[config.mk]
export PLATFORM = asap7
export DESIGN_NAME = two_phase_tx_sched
export DESIGN_NICKNAME = d
export VERILOG_FILES = /design/src/rtl/two_phase_tx_sched_pkg.sv /design/src/rtl/two_phase_tx_sched_rr_arbiter.sv /design/src/rtl/two_phase_tx_sched.sv
export SDC_FILE = /design/constraint.sdc
export NUM_CORES = 1
export LEC_CHECK = 0
export BUFFER_PORTS_ARGS = -buffer_cell BUFx3_ASAP7_75t_R
export CAP_MARGIN = 20
export CELL_PAD_IN_SITES_DETAIL_PLACEMENT = 0
export CELL_PAD_IN_SITES_GLOBAL_PLACEMENT = 1
export CORE_MARGIN = 1
export CORE_UTILIZATION = 40
export CORNER = BC
export DETAILED_ROUTE_END_ITERATION = 7
export GPL_ROUTABILITY_DRIVEN = 0
export PLACE_DENSITY_LB_ADDON = 0.15
export SLEW_MARGIN = 20
export SYNTH_ARGS = -nofsm -noshare
export SYNTH_HDL_FRONTEND = slang
export SYNTH_SLANG_ARGS = --single-unit
[constraint.sdc]
# times in ps, capacitances in fF
create_clock -name clkA -period 250 [get_ports clkA]
set_input_delay 75 -clock clkA [delete_from_list [all_inputs] [get_ports clkA]]
set_output_delay 75 -clock clkA [all_outputs]
set_load 0.5 [all_outputs]
[src/rtl/two_phase_tx_sched_pkg.sv]
// Shared types and helpers for the two-phase handshake transmit scheduler.
// Pure declarations: no logic, no latency, no flow control.
package two_phase_pkg;

    typedef enum logic [1:0] {
        IDLE  = 2'd0,
        WAIT  = 2'd1,
        DRAIN = 2'd2
    } state_e;

    localparam int DEF_NREQ    = 4;
    localparam int DEF_DW      = 8;
    localparam int DEF_TIMEOUT = 255;

    // Ceiling log2, floored at 1 so a degenerate parameter never yields a zero-width vector.
    function automatic int clog2(input int value);
        int w;
        w = 0;
        while ((1 << w) < value) begin
            w++;
        end
        return (w < 1) ? 1 : w;
    endfunction

endpackage

[src/rtl/two_phase_tx_sched_rr_arbiter.sv]
// Round-robin picker: first valid index searching upward from ptr+1 with wrap.
// Combinational, zero latency; the pointer register lives in the parent.
module rr_arbiter
    import two_phase_pkg::*;
#(
    parameter int NREQ = DEF_NREQ,
    parameter int IW   = clog2(NREQ)
) (
    input  logic [NREQ-1:0] req,
    input  logic [IW-1:0]   ptr,
    output logic [NREQ-1:0] gnt_oh,
    output logic [IW-1:0]   gnt_idx,
    output logic            any_vld
);

    logic [IW-1:0] cand;

    always_comb begin
        gnt_oh  = '0;
        gnt_idx = '0;
        any_vld = 1'b0;
        cand    = '0;
        for (int i = 1; i <= NREQ; i++) begin
            cand = IW'((int'(ptr) + i) % NREQ);
            if (!any_vld && req[cand]) begin
                any_vld       = 1'b1;
                gnt_idx       = cand;
                gnt_oh[cand]  = 1'b1;
            end
        end
    end

endmodule

[src/rtl/two_phase_tx_sched.sv]
// Shares one two-phase toggle handshake among NREQ requesters; grant registered one cycle after request.
// Holds hs_data until ack or timeout; late acks after a timeout are drained and never attributed.
module two_phase_tx_sched
    import two_phase_pkg::*;
#(
    parameter int NREQ    = DEF_NREQ,
    parameter int DW      = DEF_DW,
    parameter int TIMEOUT = DEF_TIMEOUT
) (
    input  logic                     clkA,
    input  logic                     rstA_n,
    input  logic [NREQ-1:0]          req_valid,
    input  logic [NREQ*DW-1:0]       req_data,
    output logic [NREQ-1:0]          req_done,
    output logic                     req_err,
    output logic                     hs_req,
    output logic [DW-1:0]            hs_data,
    input  logic                     hs_ack,
    output logic                     busy,
    output logic [$clog2(NREQ)-1:0]  grant_id,
    output logic                     to_err,
    output logic                     proto_err,
    input  logic                     err_clr
);

    localparam int IW = $clog2(NREQ);
    localparam int CW = clog2(TIMEOUT + 1);
    localparam logic [CW-1:0] CNT_MAX  = {CW{1'b1}};
    localparam logic [CW-1:0] CNT_LAST = (TIMEOUT == 0) ? '0 : CW'(TIMEOUT - 1);
    localparam logic [IW-1:0] PTR_RST  = IW'(NREQ - 1);

    state_e            state_q, state_d;
    logic [IW-1:0]     ptr_q, ptr_d;
    logic [CW-1:0]     cnt_q, cnt_d;
    logic [IW-1:0]     grant_id_q, grant_id_d;
    logic [DW-1:0]     hs_data_q, hs_data_d;
    logic              hs_req_q, hs_req_d;
    logic [NREQ-1:0]   req_done_q, req_done_d;
    logic              req_err_q, req_err_d;
    logic              to_err_q, to_err_d;
    logic              proto_err_q, proto_err_d;

    logic [NREQ-1:0]   arb_oh;
    logic [IW-1:0]     arb_idx;
    logic              arb_any;
    logic [DW-1:0]     pick_word;

    rr_arbiter #(
        .NREQ (NREQ),
        .IW   (IW)
    ) u_arb (
        .req     (req_valid),
        .ptr     (ptr_q),
        .gnt_oh  (arb_oh),
        .gnt_idx (arb_idx),
        .any_vld (arb_any)
    );

    always_comb begin
        pick_word = '0;
        for (int i = 0; i < NREQ; i++) begin
            if (arb_oh[i]) begin
                pick_word = pick_word | req_data[i*DW +: DW];
            end
        end
    end

    always_comb begin
        state_d     = state_q;
        ptr_d       = ptr_q;
        cnt_d       = cnt_q;
        grant_id_d  = grant_id_q;
        hs_data_d   = hs_data_q;
        hs_req_d    = 1'b0;
        req_done_d  = '0;
        req_err_d   = 1'b0;
        // Clear first so a same-cycle error event below overrides it.
        to_err_d    = to_err_q & ~err_clr;
        proto_err_d = proto_err_q & ~err_clr;

        case (state_q)
            IDLE: begin
                if (hs_ack) begin
                    proto_err_d = 1'b1;
                end
                if (arb_any) begin
                    grant_id_d = arb_idx;
                    hs_data_d  = pick_word;
                    hs_req_d   = 1'b1;
                    cnt_d      = '0;
                    ptr_d      = arb_idx;
                    state_d    = WAIT;
                end
            end
            WAIT: begin
                cnt_d = (cnt_q == CNT_MAX) ? cnt_q : cnt_q + CW'(1);
                if (hs_ack) begin
                    req_done_d = NREQ'(1) << grant_id_q;
                    state_d    = IDLE;
                end else if ((TIMEOUT != 0) && (cnt_q == CNT_LAST)) begin
                    req_done_d = NREQ'(1) << grant_id_q;
                    req_err_d  = 1'b1;
                    to_err_d   = 1'b1;
                    state_d    = DRAIN;
                end
            end
            DRAIN: begin
                // The aborted transfer's ack still arrives; swallow it so it is not credited to the next grant.
                if (hs_ack) begin
                    state_d = IDLE;
                end
            end
            default: state_d = IDLE;
        endcase
    end

    always_ff @(posedge clkA or negedge rstA_n) begin
        if (!rstA_n) begin
            state_q     <= IDLE;
            ptr_q       <= PTR_RST;
            cnt_q       <= '0;
            grant_id_q  <= '0;
            hs_data_q   <= '0;
            hs_req_q    <= 1'b0;
            req_done_q  <= '0;
            req_err_q   <= 1'b0;
            to_err_q    <= 1'b0;
            proto_err_q <= 1'b0;
        end else begin
            state_q     <= state_d;
            ptr_q       <= ptr_d;
            cnt_q       <= cnt_d;
            grant_id_q  <= grant_id_d;
            hs_data_q   <= hs_data_d;
            hs_req_q    <= hs_req_d;
            req_done_q  <= req_done_d;
            req_err_q   <= req_err_d;
            to_err_q    <= to_err_d;
            proto_err_q <= proto_err_d;
        end
    end

    assign req_done  = req_done_q;
    assign req_err   = req_err_q;
    assign hs_req    = hs_req_q;
    assign hs_data   = hs_data_q;
    assign busy      = (state_q != IDLE);
    assign grant_id  = grant_id_q;
    assign to_err    = to_err_q;
    assign proto_err = proto_err_q;

endmodule

[asap7_excerpts/config.mk]
# From asap7/config.mk (excerpt)
# A value set with ?= is a default, which the design's own settings replace.
export DONT_USE_CELLS          = *x1p*_ASAP7* *xp*_ASAP7*
export DONT_USE_CELLS          += SDF* ICG*
export PLACE_DENSITY ?= 0.60
export MIN_ROUTING_LAYER       ?= M2
export MIN_CLK_ROUTING_LAYER   ?= M4
export MAX_ROUTING_LAYER       ?= M7
[asap7_excerpts/tech.lef]
# From asap7/lef/asap7_tech_1x_201209.lef (excerpt)
LAYER M1
  TYPE ROUTING ;
  DIRECTION VERTICAL ;
  PITCH 0.036 ;
  WIDTH 0.018 ;
END M1
LAYER M2
  TYPE ROUTING ;
  DIRECTION HORIZONTAL ;
  WIDTH 0.018 ;
  PITCH 0.045 0.036 ;
END M2
LAYER M3
  TYPE ROUTING ;
  DIRECTION VERTICAL ;
  PITCH 0.036 ;
  WIDTH 0.018 ;
END M3
LAYER M4
  TYPE ROUTING ;
  DIRECTION HORIZONTAL ;
  PITCH 0.048 ;
  WIDTH 0.024 ;
END M4
LAYER M5
  TYPE ROUTING ;
  DIRECTION VERTICAL ;
  PITCH 0.048 ;
  WIDTH 0.024 ;
END M5
LAYER M6
  TYPE ROUTING ;
  DIRECTION HORIZONTAL ;
  PITCH 0.064 ;
  WIDTH 0.032 ;
END M6
LAYER M7
  TYPE ROUTING ;
  DIRECTION VERTICAL ;
  PITCH 0.064 ;
  WIDTH 0.032 ;
  TYPE ROUTING ;
  DIRECTION VERTICAL ;
END M7
# From asap7/lef/asap7sc7p5t_28_R_1x_220121a.lef (excerpt)
SITE asap7sc7p5t
  CLASS CORE ;
  SIZE 0.054 BY 0.270 ;
END asap7sc7p5t
[asap7_excerpts/setRC.tcl]
# From asap7/setRC.tcl (excerpt)
# kohm/um and fF/um, for estimates until the routed wires are extracted.
set_layer_rc -layer M2 -resistance 4.62311E-02 -capacitance 1.84542E-01
set_layer_rc -layer M3 -resistance 3.63251E-02 -capacitance 1.53955E-01
set_layer_rc -layer M4 -resistance 2.03083E-02 -capacitance 1.89434E-01
set_layer_rc -layer M5 -resistance 1.93005E-02 -capacitance 1.71593E-01
set_layer_rc -layer M6 -resistance 1.18619E-02 -capacitance 1.76146E-01
set_layer_rc -layer M7 -resistance 1.25311E-02 -capacitance 1.47030E-01
set_wire_rc -signal -resistance 3.23151E-02 -capacitance 1.73323E-01
set_wire_rc -clock -resistance 5.13971E-02 -capacitance 1.44549E-01
[asap7_excerpts/cells.lib]
/* Parts of the Liberty data used for synthesis and timing (excerpt, values as in the source).
   Cells: for some kinds of gate, the type with the most instances after synthesis of the first run.
   It also covers part of the worst setup path after layout of the first run. Some of that path's
   arcs have their delay table, with only the index points near the path's slews and loads. The
   other tables are samples, cut to their first index points. Units and nominal conditions, the same
   in each file, are given once. Other cells, attributes and tables are omitted. */
/* asap7/lib/NLDM/asap7sc7p5t_AO_RVT_FF_nldm_211120.lib.gz */
library (asap7sc7p5t_AO_RVT_FF_nldm_211120) {
  delay_model : table_lookup;
  capacitive_load_unit (1,ff);
  leakage_power_unit : "1pW";
  time_unit : "1ps";
  voltage_unit : "1V";
  nom_temperature : 0;
  nom_voltage : 0.77;
  operating_conditions (PVT_0P77V_0C) {
    process : 1;
    temperature : 0;
    voltage : 0.77;
  }
  cell (AO21x1_ASAP7_75t_R) {
    area : 0.08748;
    leakage_power () {
      value : 82.0151;
    }
    pin (Y) {
      direction : output;
      function : "(A1 * A2) + (B)";
      max_capacitance : 46.08;
    }
    pin (A1) {
      direction : input;
      capacitance : 0.620008;
      rise_capacitance : 0.620008;
      fall_capacitance : 0.611597;
    }
    pin (A2) {
      direction : input;
      capacitance : 0.634173;
      rise_capacitance : 0.634173;
      fall_capacitance : 0.634001;
    }
    pin (B) {
      direction : input;
      capacitance : 0.634463;
      rise_capacitance : 0.626818;
      fall_capacitance : 0.634463;
    }
  }
}
/* asap7/lib/NLDM/asap7sc7p5t_INVBUF_RVT_FF_nldm_220122.lib.gz */
library (asap7sc7p5t_INVBUF_RVT_FF_nldm_211120) {
  lu_table_template (delay_template_7x7_x1) {
    variable_1 : input_net_transition;
    variable_2 : total_output_net_capacitance;
  }
  power_lut_template (power_template_7x7_x1) {
    variable_1 : input_transition_time;
    variable_2 : total_output_net_capacitance;
  }
  cell (BUFx3_ASAP7_75t_R) {
    area : 0.08748;
    pin (Y) {
      direction : output;
      function : "A";
      max_capacitance : 92.16;
      timing () {
        related_pin : "A";
        timing_sense : positive_unate;
        timing_type : combinational;
        cell_rise (delay_template_7x7_x1) {
          index_1 ("10, 20");
          index_2 ("1.44, 2.88");
          values ( \
            "13.1278, 14.7776", \
            "15.8255, 17.495" \
          );
        }
      }
    }
    pin (A) {
      direction : input;
      capacitance : 0.693513;
      rise_capacitance : 0.693366;
      fall_capacitance : 0.693513;
    }
  }
  cell (INVx1_ASAP7_75t_R) {
    area : 0.04374;
    leakage_power () {
      value : 32.6162;
    }
    pin (Y) {
      direction : output;
      function : "!A";
      max_capacitance : 46.08;
      internal_power () {
        related_pin : "A";
        rise_power (power_template_7x7_x1) {
          index_1 ("5, 10, 20");
          index_2 ("0.72, 1.44, 2.88");
          values ( \
            "0.156114, 0.160783, 0.164614", \
            "0.150311, 0.153121, 0.155965", \
            "0.152338, 0.153436, 0.154352" \
          );
        }
      }
    }
    pin (A) {
      direction : input;
      capacitance : 0.683716;
      rise_capacitance : 0.683678;
      fall_capacitance : 0.683716;
    }
  }
}
/* asap7/lib/NLDM/asap7sc7p5t_OA_RVT_FF_nldm_211120.lib.gz */
library (asap7sc7p5t_OA_RVT_FF_nldm_211120) {
  cell (OA222x2_ASAP7_75t_R) {
    area : 0.17496;
    leakage_power () {
      value : 140.729;
    }
    pin (Y) {
      direction : output;
      function : "(A1 * B1 * C1) + (A1 * B1 * C2) + (A1 * B2 * C1) + (A1 * B2 * C2) + (A2 * B1 * C1) + (A2 * B1 * C2) + (A2 * B2 * C1) + (A2 * B2 * C2)";
      max_capacitance : 92.16;
    }
    pin (A1) {
      direction : input;
      capacitance : 0.652848;
      rise_capacitance : 0.652653;
      fall_capacitance : 0.652848;
    }
    pin (A2) {
      direction : input;
      capacitance : 0.609361;
      rise_capacitance : 0.601483;
      fall_capacitance : 0.609361;
    }
    pin (B1) {
      direction : input;
      capacitance : 0.608128;
      rise_capacitance : 0.608128;
      fall_capacitance : 0.601265;
    }
    pin (B2) {
      direction : input;
      capacitance : 0.56258;
      rise_capacitance : 0.561227;
      fall_capacitance : 0.56258;
    }
    pin (C1) {
      direction : input;
      capacitance : 0.611638;
      rise_capacitance : 0.611638;
      fall_capacitance : 0.604465;
    }
    pin (C2) {
      direction : input;
      capacitance : 0.578249;
      rise_capacitance : 0.577228;
      fall_capacitance : 0.578249;
    }
  }
}
/* asap7/lib/NLDM/asap7sc7p5t_SIMPLE_RVT_FF_nldm_211120.lib.gz */
library (asap7sc7p5t_SIMPLE_RVT_FF_nldm_250407) {
  lu_table_template (delay_template_7x7) {
    variable_1 : input_net_transition;
    variable_2 : total_output_net_capacitance;
  }
  cell (NAND2x1_ASAP7_75t_R) {
    area : 0.08748;
    pin (Y) {
      direction : output;
      function : "(!A) + (!B)";
      max_capacitance : 46.08;
      timing () {
        related_pin : "B";
        timing_sense : negative_unate;
        timing_type : combinational;
        cell_rise (delay_template_7x7) {
          index_1 ("20, 40, 80");
          index_2 ("0.72, 1.44, 2.88");
          values ( \
            "10.0462, 12.84, 17.2648", \
            "13.3297, 16.99, 22.7989", \
            "18.2496, 23.0692, 30.6842" \
          );
        }
      }
    }
    pin (A) {
      direction : input;
      capacitance : 1.07898;
      rise_capacitance : 1.07898;
      fall_capacitance : 1.04531;
    }
    pin (B) {
      direction : input;
      capacitance : 1.08055;
      rise_capacitance : 1.07894;
      fall_capacitance : 1.08055;
    }
  }
}
/* asap7/lib/NLDM/asap7sc7p5t_SEQ_RVT_FF_nldm_220123.lib */
library (asap7sc7p5t_SEQ_RVT_FF_nldm_220123) {
  lu_table_template (delay_template_7x7) {
    variable_1 : input_net_transition;
    variable_2 : total_output_net_capacitance;
  }
  power_lut_template (passive_power_template_7x1) {
    variable_1 : input_transition_time;
  }
  cell (DFFASRHQNx1_ASAP7_75t_R) {
    area : 0.37908;
    leakage_power () {
      value : 190.671;
    }
    pin (QN) {
      direction : output;
      function : "IQN";
      max_capacitance : 46.08;
      timing () {
        related_pin : "CLK";
        timing_sense : non_unate;
        timing_type : rising_edge;
        cell_fall (delay_template_7x7) {
          index_1 ("20, 40");
          index_2 ("5.76, 11.52, 23.04");
          values ( \
            "60.73, 76.2625, 103.966", \
            "64.8754, 80.4174, 108.155" \
          );
        }
      }
    }
    pin (CLK) {
      direction : input;
      capacitance : 0.503152;
      rise_capacitance : 0.503152;
      fall_capacitance : 0.502958;
      internal_power () {
        when : "(!D * !RESETN * !SETN * !QN)";
        rise_power (passive_power_template_7x1) {
          index_1 ("5, 10");
          values ( \
            "0.3345, 0.32966" \
          );
        }
      }
    }
    pin (D) {
      direction : input;
      capacitance : 0.623429;
      rise_capacitance : 0.623429;
      fall_capacitance : 0.620511;
    }
    pin (RESETN) {
      direction : input;
      capacitance : 0.802909;
      rise_capacitance : 0.802909;
      fall_capacitance : 0.800303;
    }
    pin (SETN) {
      direction : input;
      capacitance : 1.16446;
      rise_capacitance : 1.16211;
      fall_capacitance : 1.16446;
    }
    ff (IQN,IQNN) {
      clear : "!SETN";
      clocked_on : "CLK";
      next_state : "!D";
      preset : "!RESETN";
    }
  }
}
## Word level (Yosys, flattened, before mapping)

Cells that the tools add are included.

- Register bits: 30
- Input port bits: 40
- Output and inout port bits: 19
- Logic and storage cells: 110

- Add/sub/neg operators: 5
- Order comparisons: 8
- Equal/unequal tests: 8
- Shifts and indexed selects: 1
- Mux-type cells: 53
- Bitwise logic cells: 9
- Reduce and logical (&&, ||, !) cells: 16

Operators by type and width:

| operator | count |
|---|---|
| two-way mux 8 bit | 6 |
| two-way mux 4 bit | 7 |
| bitwise OR 8 bit | 3 |
| two-way mux 1 bit | 22 |
| equality test 8 bit (second input constant) | 2 |
| two-way mux 2 bit | 8 |
| one-hot mux 8 bit (2 select lines) | 1 |
| < comparator 2 x 3 -> 1 bit (second input constant) | 4 |
| bitwise OR 4 bit | 3 |
| adder 8 x 1 -> 8 bit (second input constant) | 1 |
| binary-select mux 1 bit (select 2 bit) | 4 |
| demux 1 bit (select 2 bit) | 4 |
| greater-or-equal comparator 2 x 1 -> 1 bit (second input constant) | 4 |
| logical AND 1 bit | 7 |
| inequality test 2 bit (second input constant) | 3 |
| one-hot mux 2 bit (3 select lines) | 1 |
| AND reduction 3 bit | 2 |
| adder 2 x 1 -> 2 bit (second input constant) | 2 |
| adder 2 bit (second input constant) | 2 |
| nonzero test 2 bit | 2 |
| << shifter 1 x 2 -> 4 bit (first input constant) | 1 |
| zero test 1 bit | 3 |
| inequality test 3 bit (second input constant) | 1 |
| AND 1 bit | 2 |
| other kinds (5) | 5 |

## Logic depth before layout (Yosys ltp)

Gate-level depths: netlist of the first run.

- Depth after elaboration: 20
- Depth in mapped cells: 7
- Depth with buffers taken out: 6

## Cells and area by module

A second synthesis of the first run with hierarchy kept.

- Cell total of the unflattened synthesis: 180
- Area, all modules: 26.740 um^2

By module, submodules not included:

| module | instances | cells each | area each (um^2) | seq. area each (um^2) |
|---|---|---|---|---|
| two_phase_tx_sched | 1 | 146 | 23.313 | 11.372 |
| rr_arbiter | 1 | 34 | 3.426 | 0.000 |

## Worst setup path before layout of the first run

No wires, ideal clock.

- Path type: input-to-reg
- Start point: input port req_valid[3]
- End point: register grant_id_q[0], in the netlist grant_id[0]
- Data arrival time: 191.9 ps
- Required time: 235.3 ps
- Slack: 43.4 ps
- Cell stages on the path: 6
- Path buffers: 1
- Cell sequence: BUFx6f > OR4x1 > NAND3x2 > OR2x2 > AO221x1 > OA21x2

- Cells in the longest elaborated chain, start to end: 13

Ends and longest elaborated chain:

| element | RTL line | text |
|---|---|---|
| start, declared | two_phase_tx_sched.sv:12 | `input logic [NREQ-1:0] req_valid,` |
| binary-select mux 1 bit (select 2 bit) | two_phase_tx_sched_rr_arbiter.sv:25 | `if (!any_vld && req[cand]) begin` |
| two-way mux 1 bit (not written as such) | two_phase_tx_sched_rr_arbiter.sv:25 |  |
| two-way mux 1 bit | two_phase_tx_sched_rr_arbiter.sv:25 |  |
| zero test 1 bit | two_phase_tx_sched_rr_arbiter.sv:25 |  |
| logical AND 1 bit | two_phase_tx_sched_rr_arbiter.sv:25 |  |
| two-way mux 1 bit | two_phase_tx_sched_rr_arbiter.sv:25 |  |
| zero test 1 bit | two_phase_tx_sched_rr_arbiter.sv:25 |  |
| logical AND 1 bit | two_phase_tx_sched_rr_arbiter.sv:25 |  |
| two-way mux 1 bit | two_phase_tx_sched_rr_arbiter.sv:25 |  |
| zero test 1 bit | two_phase_tx_sched_rr_arbiter.sv:25 |  |
| logical AND 1 bit | two_phase_tx_sched_rr_arbiter.sv:25 |  |
| two-way mux 1 bit | two_phase_tx_sched_rr_arbiter.sv:25 |  |
| AND reduction 2 bit (no line) | n/a |  |
| end signal, assigned | two_phase_tx_sched.sv:133 | `grant_id_q <= grant_id_d;` |
| end, declared | two_phase_tx_sched.sv:35 | `logic [IW-1:0] grant_id_q, grant_id_d;` |

Parallel ways exist; a longest one is shown, timed or not. The select of a mux whose other input is x is not followed.
A chain may end at the register's enable or synchronous reset.

## Final worst setup path of the first run

- Start point: register state_q[1]
- End point: output port busy

- Cells in the longest elaborated chain, start to end: 1

Ends and longest elaborated chain:

| element | RTL line | text |
|---|---|---|
| start, declared | two_phase_tx_sched.sv:32 | `state_e state_q, state_d;` |
| start signal, assigned | two_phase_tx_sched.sv:130 | `state_q <= state_d;` |
| nonzero test 2 bit | two_phase_tx_sched.sv:147 | `assign busy = (state_q != IDLE);` |
| end, declared | two_phase_tx_sched.sv:19 | `output logic busy,` |

No other way between the ends.

## The excerpt's cells in the synthesized netlist of the first run

Instances and area:

| cell | count | area (um^2) |
|---|---|---|
| INVx1 | 54 | 2.362 |
| DFFASRHQNx1 | 30 | 11.372 |
| AO21x1 | 11 | 0.962 |
| OA222x2 | 8 | 1.400 |
| NAND2x1 | 6 | 0.525 |
| BUFx3 | 3 | 0.262 |
| types not in the excerpt (27) | 87 | 9.492 |
| total | 199 | 26.375 |

## Cell delays on the worst setup path of the routed design of the first run

Extracted parasitics: loads include the wires, and delays are computed at the effective capacitance, not at the whole load.

- Path type: reg-to-output
- Clock arrival at the launching flip-flop: 36.2 ps

Arc by arc:

| cell | pins | transitions | input wire delay (ps) | input transition (ps) | fanout | load (fF) | cell delay (ps) |
|---|---|---|---|---|---|---|---|
| DFFASRHQNx1 | CLK -> QN | rise -> fall | 0.0 | 20.5 | 9 | 9.22 | 69.4 |
| NAND2x1 | B -> Y | fall -> rise | 0.8 | 60.3 | 1 | 0.75 | 16.0 |
| BUFx3 | A -> Y | rise -> rise | 0.0 | 17.7 | 1 | 0.71 | 14.3 |

- Data arrival time: 136.9 ps
- Required time: 175.0 ps
- Slack: 38.1 ps

==> run_results.csv, run 1 <==
group,metric,value,unit
yosys,syn_area_per_cell,0.1325,µm²
yosys,yosysWarnings,1,
drt,ant_nets,0,
clocking,cts.sinks,30,
clocking,cts_hold_buf,0,
drt,wirelength,509,µm
clocking,cts-htree-levels,2,
clocking,cts_buffers,5,
clocking,cts_tree,"built",
grt,grt_pass1_vias,1915,
grt,grt_overflow,0,
timing,slew_violations,0,
timing,clock-skew-final,2.763,ps
floorplanning,core,63.00,µm²
floorplanning,rows,29,
drt,drc,0,
power_and_ir_drop,ir_drop,3.067,mV
timing,min_period_over_period,84.76,%
yosys,seq_area_frac_synth,43.12,%
worst_setup_path,path_cells,"NAND2x1, BUFx3",
timing,relSlewSlack,78.20,%
min_path,worstHoldPathType,"flop to flop",
yosys,syn_area,26.38,µm²
clocking,clk_latency,37,ps
drt,first_iter_violations,37,
timing,fin_crit,211.9,ps
yosys,yosys_register_bits,30,
timing,setup_viol,0,
grt,grtUsageTotal,6.644,%
yosys,async_flop_share,100.0,%
floorplanning,die-area,102.4,µm²
drt,vias,2001,
power_and_ir_drop,leakage,16.13,nW
cells_and_area,antenna_cells,0,
grt,grt_max_degree,31,
power_and_ir_drop,p_per_area,16640,nW/µm²
cells_and_area,layout.nets,326,
timing,setup_tns,0,ps
yosys,dominantRegCellSynth,"DFFASRHQNx1",
timing,fmaxAchievable,4.719,GHz
worst_setup_path,path_class,"flop to output port",
yosys,ys_types,33,
worst_setup_path,cp_max_fo,9,
timing,rsz0062_at_grt,"false",
worst_setup_path,cp_num_cells,2,
place,dp.cells,337,
worst_setup_path,cp.required,175,ps
floorplanning,ioPinCount,59,
cells_and_area,final_util,55.01,%
floorplanning,dieWidth,10.12,µm
timing,finalHoldViolCount,0,
worst_setup_path,crit_family,"flip-flops",
grt,grt_pass1_wl,868,µm
clocking,clock_path_buffers,2,
clocking,postCtsSetupBuffers,0,
worst_setup_path,regToRegSetupSlack,52,ps
worst_setup_path,r2r_cells,5,
cells_and_area,area_growth,31.40,%
status,outcome,"finished, final reports clean",
cells_and_area,drive_gt1_share,35.54,%
floorplanning,initial_core_util,41.87,%
cells_and_area,nFillCells,376,
worst_setup_path,cp_slowest_cell,"DFFASRHQNx1",
worst_setup_path,crit_buf_inv,1,
drt,drtPass1Iterations,2,
yosys,synthCells,199,
worst_setup_path,cp.arrival,137,ps
clocking,cts-resized-gates,0,
worst_setup_path,end_kind,"output port",
drt,viasPerCell,5.800,
place,port_buffers,58,
worst_setup_path,start_kind,"flop",
drt,wire_per_inst,1.475,µm
worst_setup_path,slowest_delay,69,ps
floorplanning,die_h,10.12,µm
min_path,hold_depth,1,
clocking,clk_pin_slew,22,ps
place,post-dp-hpwl,402.1,µm
cells_and_area,fin_cells,345,
clocking,cts_root_buf,"BUFx2",
run,maxCapViolCount,0,
timing,worst_pin_slew,69.76,ps
report_power, final:
part           switching [mW]  internal (mW)  total [mW]
combinational          0.0955          0.117       0.213
sequential             0.0401          0.185       0.225
clock                  0.0623         0.0766       0.139
cells in the mapped netlist (2+ instances only):
cell         instances  share of area (%)
AND2x2               6                2.0
AND3x1               8                2.7
AND4x1               2               0.77
AO21x1              11                3.6
AO21x2               3                1.2
AO221x1              4                2.2
AO32x1               2               0.88
AOI21x1              9                4.0
AOI22x1              8                4.4
BUFx2                5                1.4
BUFx3                3                1.0
DFFASRHQNx1         30                 43
INVx1               54                9.0
NAND2x1              6                2.0
NOR2x1               3                1.0
OA21x2               7                2.7
OA222x2              8                5.3
OAI21x1              6                2.7
OR2x2                3                1.0
OR3x1                5                1.7
OR4x1                3                1.2
OR5x1                2               0.88
cell type report:
type | instances | area (µm²) | share of cell area [%]
multi-input combinational | 102 | 11.61 | 33.49
sequential | 30 | 11.37 | 32.81
timing repair buffer | 60 | 5.249 | 15.15
inverter | 57 | 2.581 | 7.446
tap | 58 | 1.691 | 4.880
tie | 30 | 1.312 | 3.786
clock buffer | 8 | 0.8456 | 2.440
cell families after synthesis:
kind of cell           Yosys count  share of synthesized area [%]
AO/OA/AOI/OAI                   60                          27.97
other                            1                         0.1658
flip-flops                      30                          43.12
XOR/XNOR                         1                         0.6633
AND/OR/NAND/NOR                 41                          15.37
buffers and inverters           66                          12.71
through the flow:
stage                     area, µm²  power (mW)  setup slack, ps  hold WS, ps
after floorplan               27.64      0.3757            43.41        37.23
after global routing          34.66      0.5985            31.60        39.70
final                         34.66      0.5768            38.11        38.32
after detailed placement      33.81      0.4438            20.88        38.40
after global placement        33.81      0.4431            24.23        38.51
after CTS                     34.66      0.5805            37.04        38.66
state kept, by name, indices dropped and copies added, names as in the netlist:
register / flops
req_done: 4
grant_id: 2
to_err: 1
proto_err: 1
ptr_q: 2
hs_req: 1
hs_data: 8
cnt_q: 8
req_err: 1
state_q: 2
cells in the final DEF, fill, tap and decap left out, types with 7 or more instances in the layout:
cell type    instances
BUFx3               60
AND3x1               8
AO21x1              11
OA222x2              8
INVx1               54
AOI22x1              8
OA21x2               7
DFFASRHQNx1         30
AOI21x1              9
TIEHIx1             30
path summary, 6_finish.rpt:
kind | start | to
worst max-delay path | state_q[1]$_DFFE_PN0P_ | busy
worst min-delay path | hs_data[6]$_DFFE_PN0P_ | hs_data[6]$_DFFE_PN0P_
worst max register to register | cnt_q[0]$_DFFE_PN0P_ | cnt_q[2]$_DFFE_PN0P_
worst min register to register | hs_data[6]$_DFFE_PN0P_ | hs_data[6]$_DFFE_PN0P_
max in group asynchronous | rstA_n | ptr_q[1]$_DFFE_PN1P_
min in group asynchronous | rstA_n | cnt_q[5]$_DFFE_PN0P_
metal layers:
layer	GRT usage [%]	wire, µm
M2	13.84	190
M3	11.92	228
M4	4.745	71
M5	2.409	18
M6	0	0
M7	0	0
No activity file was read; power rests on OpenSTA's default activity.
==> run 2: changes to the inputs <==
- clock period: 250 -> 207 ps (I/O delays scaled with it)
==> run 2 against run 1 <==
Against the previous run:
- global-route usage grew 0.093 points
- non-clock buffer count grew 14
- worst hold slack worse by 7.6 ps
- final cell count up 4.1%
- critical endpoint is now req_done[2]$_DFF_PN0_
- via count is 3.4% higher
- total power rose by 25%
- largest power group is now combinational cells
- first-iteration DRC count up 19%
- worst setup slack worse by 22 ps
- sequential power rose by 15%
- routed wire length up 1.6%
- count of clock-buffer cells in the layout is the same
==> run_results.csv, run 2 (synthesis gave the netlist of run 1 again) <==
group,metric,value,unit
status,outcome,"finished, final reports clean",
clocking,cts-resized-gates,0,
clocking,clock_path_buffers,2,
timing,fin_crit,190.9,ps
drt,wire_per_inst,1.440,µm
worst_setup_path,cp.required,230,ps
drt,drt-m2-wl,192,µm
clocking,cts.sinks,30,
worst_setup_path,crit_path_end,"req_done[2]$_DFF_PN0_",
timing,slew_violations,0,
clocking,cts_hold_buf,0,
place,port_buffers,58,
timing,finalHoldViolCount,0,
worst_setup_path,startpoint,"cnt_q[5]$_DFFE_PN0P_",
clocking,clk_pin_slew,21,ps
power_and_ir_drop,comb_power_share,41.0,%
cells_and_area,nFillCells,372,
cells_and_area,fin_area,36.11,µm²
floorplanning,die_h,10.12,µm
worst_setup_path,path_cells,"OR4x1, OR5x1, AND2x2, NOR2x1, AND3x1",
timing,clock-skew-final,2.923,ps
clocking,cts-htree-levels,2,
timing,relSlewSlack,78.54,%
timing,setup_tns,0,ps
cells_and_area,regArea,11.37,µm²
power_and_ir_drop,p_per_area,19920,nW/µm²
timing,setup_viol,0,
drt,wirelength,517,µm
place,dp.cells,350,
worst_setup_path,cp_max_fo,5,
power_and_ir_drop,p_switching,0.2420,mW
clocking,cts_root_buf,"BUFx2",
clocking,cts_tree,"built",
worst_setup_path,cp_num_cells,5,
power_and_ir_drop,p_int,0.4772,mW
floorplanning,dieWidth,10.12,µm
cells_and_area,area_growth,36.93,%
drt,viasPerCell,5.766,
timing,min_period_over_period,92.22,%
clocking,postCtsSetupBuffers,1,
worst_setup_path,regToRegSetupSlack,16,ps
clocking,cts_buffers,5,
min_path,worstHoldPathType,"input port to asynchronous set/reset pin",
timing,setup_ws,16.11,ps
grt,grtUsageTotal,6.737,%
drt,vias,2070,
clocking,clk_latency,36,ps
cells_and_area,antenna_cells,0,
grt,grt_max_degree,31,
drt,first_iter_violations,44,
drt,dr_wl_m3,229,µm
cells_and_area,multi_input_area,11.61,µm²
floorplanning,ioPinCount,59,
floorplanning,core,63.00,µm²
power_and_ir_drop,clockPowerShare,23.0,%
worst_setup_path,reg2reg_to,"req_done[2]$_DFF_PN0_",
timing,rsz0062_at_grt,"false",
worst_setup_path,path_class,"flop to flop",
place,place_area,35.18,µm²
worst_setup_path,slowest_delay,55,ps
grt,grt_pass1_vias,2004,
place,post-place-ws,4.589,ps
power_and_ir_drop,leakage,17.68,nW
worst_setup_path,start_kind,"flop",
run,maxCapViolCount,0,
worst_setup_path,crit_buf_inv,0,
worst_setup_path,crit_family,"simple AND/OR/NAND/NOR gates",
cells_and_area,drive_gt1_share,38.54,%
floorplanning,initial_core_util,41.87,%
drt,drc,0,
worst_setup_path,cp.arrival,214,ps
grt,grt_pass1_wl,889,µm
drt,drtPass1Iterations,3,
cells_and_area,layout.nets,340,
worst_setup_path,r2r_cells,5,
grt,grt_overflow,0,
power_and_ir_drop,ir_drop,4.061,mV
floorplanning,die-area,102.4,µm²
power_and_ir_drop,sequentialPowerShare,36.0,%
cells_and_area,final_cell_mix,"BUFx3, INVx1, DFFASRHQNx1, TIEHIx1, AO21x1",
drt,ant_nets,0,
cells_and_area,fin_cells,359,
timing,worst_pin_slew,68.68,ps
cells_and_area,layout_commonest_cell,"BUFx3",
floorplanning,rows,29,
drt,m4_length,78,µm
worst_setup_path,end_kind,"flop",
worst_setup_path,cp_slowest_cell,"DFFASRHQNx1",
timing,fmaxAchievable,5.239,GHz
worst_setup_path,r2r-start,"cnt_q[5]$_DFFE_PN0P_",
place,post-dp-hpwl,417,µm
power_and_ir_drop,p_sw_share,33.65,%
-- run 2: changes by cell type in the layout (fill, tap and decap cells not counted), sizes merged --
cell	previous run	this run
BUF	68	82
-- run 2: worst min-delay path by stage --
stage / slack (ps) / from / cells after the start / end
final: 31 / rstA_n / 1 / cnt_q[5]$_DFFE_PN0P_
after global routing: 31 / rstA_n / 1 / cnt_q[6]$_DFFE_PN0P_
after CTS: 31 / rstA_n / 1 / cnt_q[6]$_DFFE_PN0P_
after detailed placement: 39 / hs_data[6]$_DFFE_PN0P_ / 1 / hs_data[6]$_DFFE_PN0P_
after global placement: 38 / hs_data[1]$_DFFE_PN0P_ / 1 / hs_data[1]$_DFFE_PN0P_
after floorplan: 36 / rstA_n / 0 / ptr_q[0]$_DFFE_PN1P_
-- run 2: layer usage --
layer  up-vias  GRT usage, %  share of wire, %
M7           -             0                 0
M2        1084         14.47                37
M6           0             0                 0
M4          19         4.380                15
M3         131         12.20                44
M5           0         2.240               2.9
M1         836             -                 -
-- run 2: final cells by class --
| type | instances | share of cell area [%] |
|---|---|---|
| clock buffers | 8 | 2.342 |
| inverters | 57 | 7.146 |
| multi-input cells | 102 | 32.14 |
| flip-flops and latches | 30 | 31.49 |
| well taps | 58 | 4.683 |
| tie cells | 30 | 3.633 |
| repair buffers | 74 | 18.57 |
-- run 2: power by group through the flow --
stage               registers (mW)  logic [mW]  clock network [mW]
floorplan                    0.261       0.193                   0
global placement             0.264       0.296                   0
detailed placement           0.265       0.297                   0
CTS                          0.259       0.298               0.168
global route                 0.262       0.311               0.174
finish                       0.259       0.295               0.166
-- run 2: stage by stage --
step	hold WS, ps	utilization, %	total power, mW
final	30.72	57.32	0.7192
after global routing	30.66	57.32	0.7474
after CTS	31.05	57.32	0.7250
after detailed placement	38.62	55.84	0.5615
after global placement	38.40	55.84	0.5601
after floorplan	36.31	-	0.4538
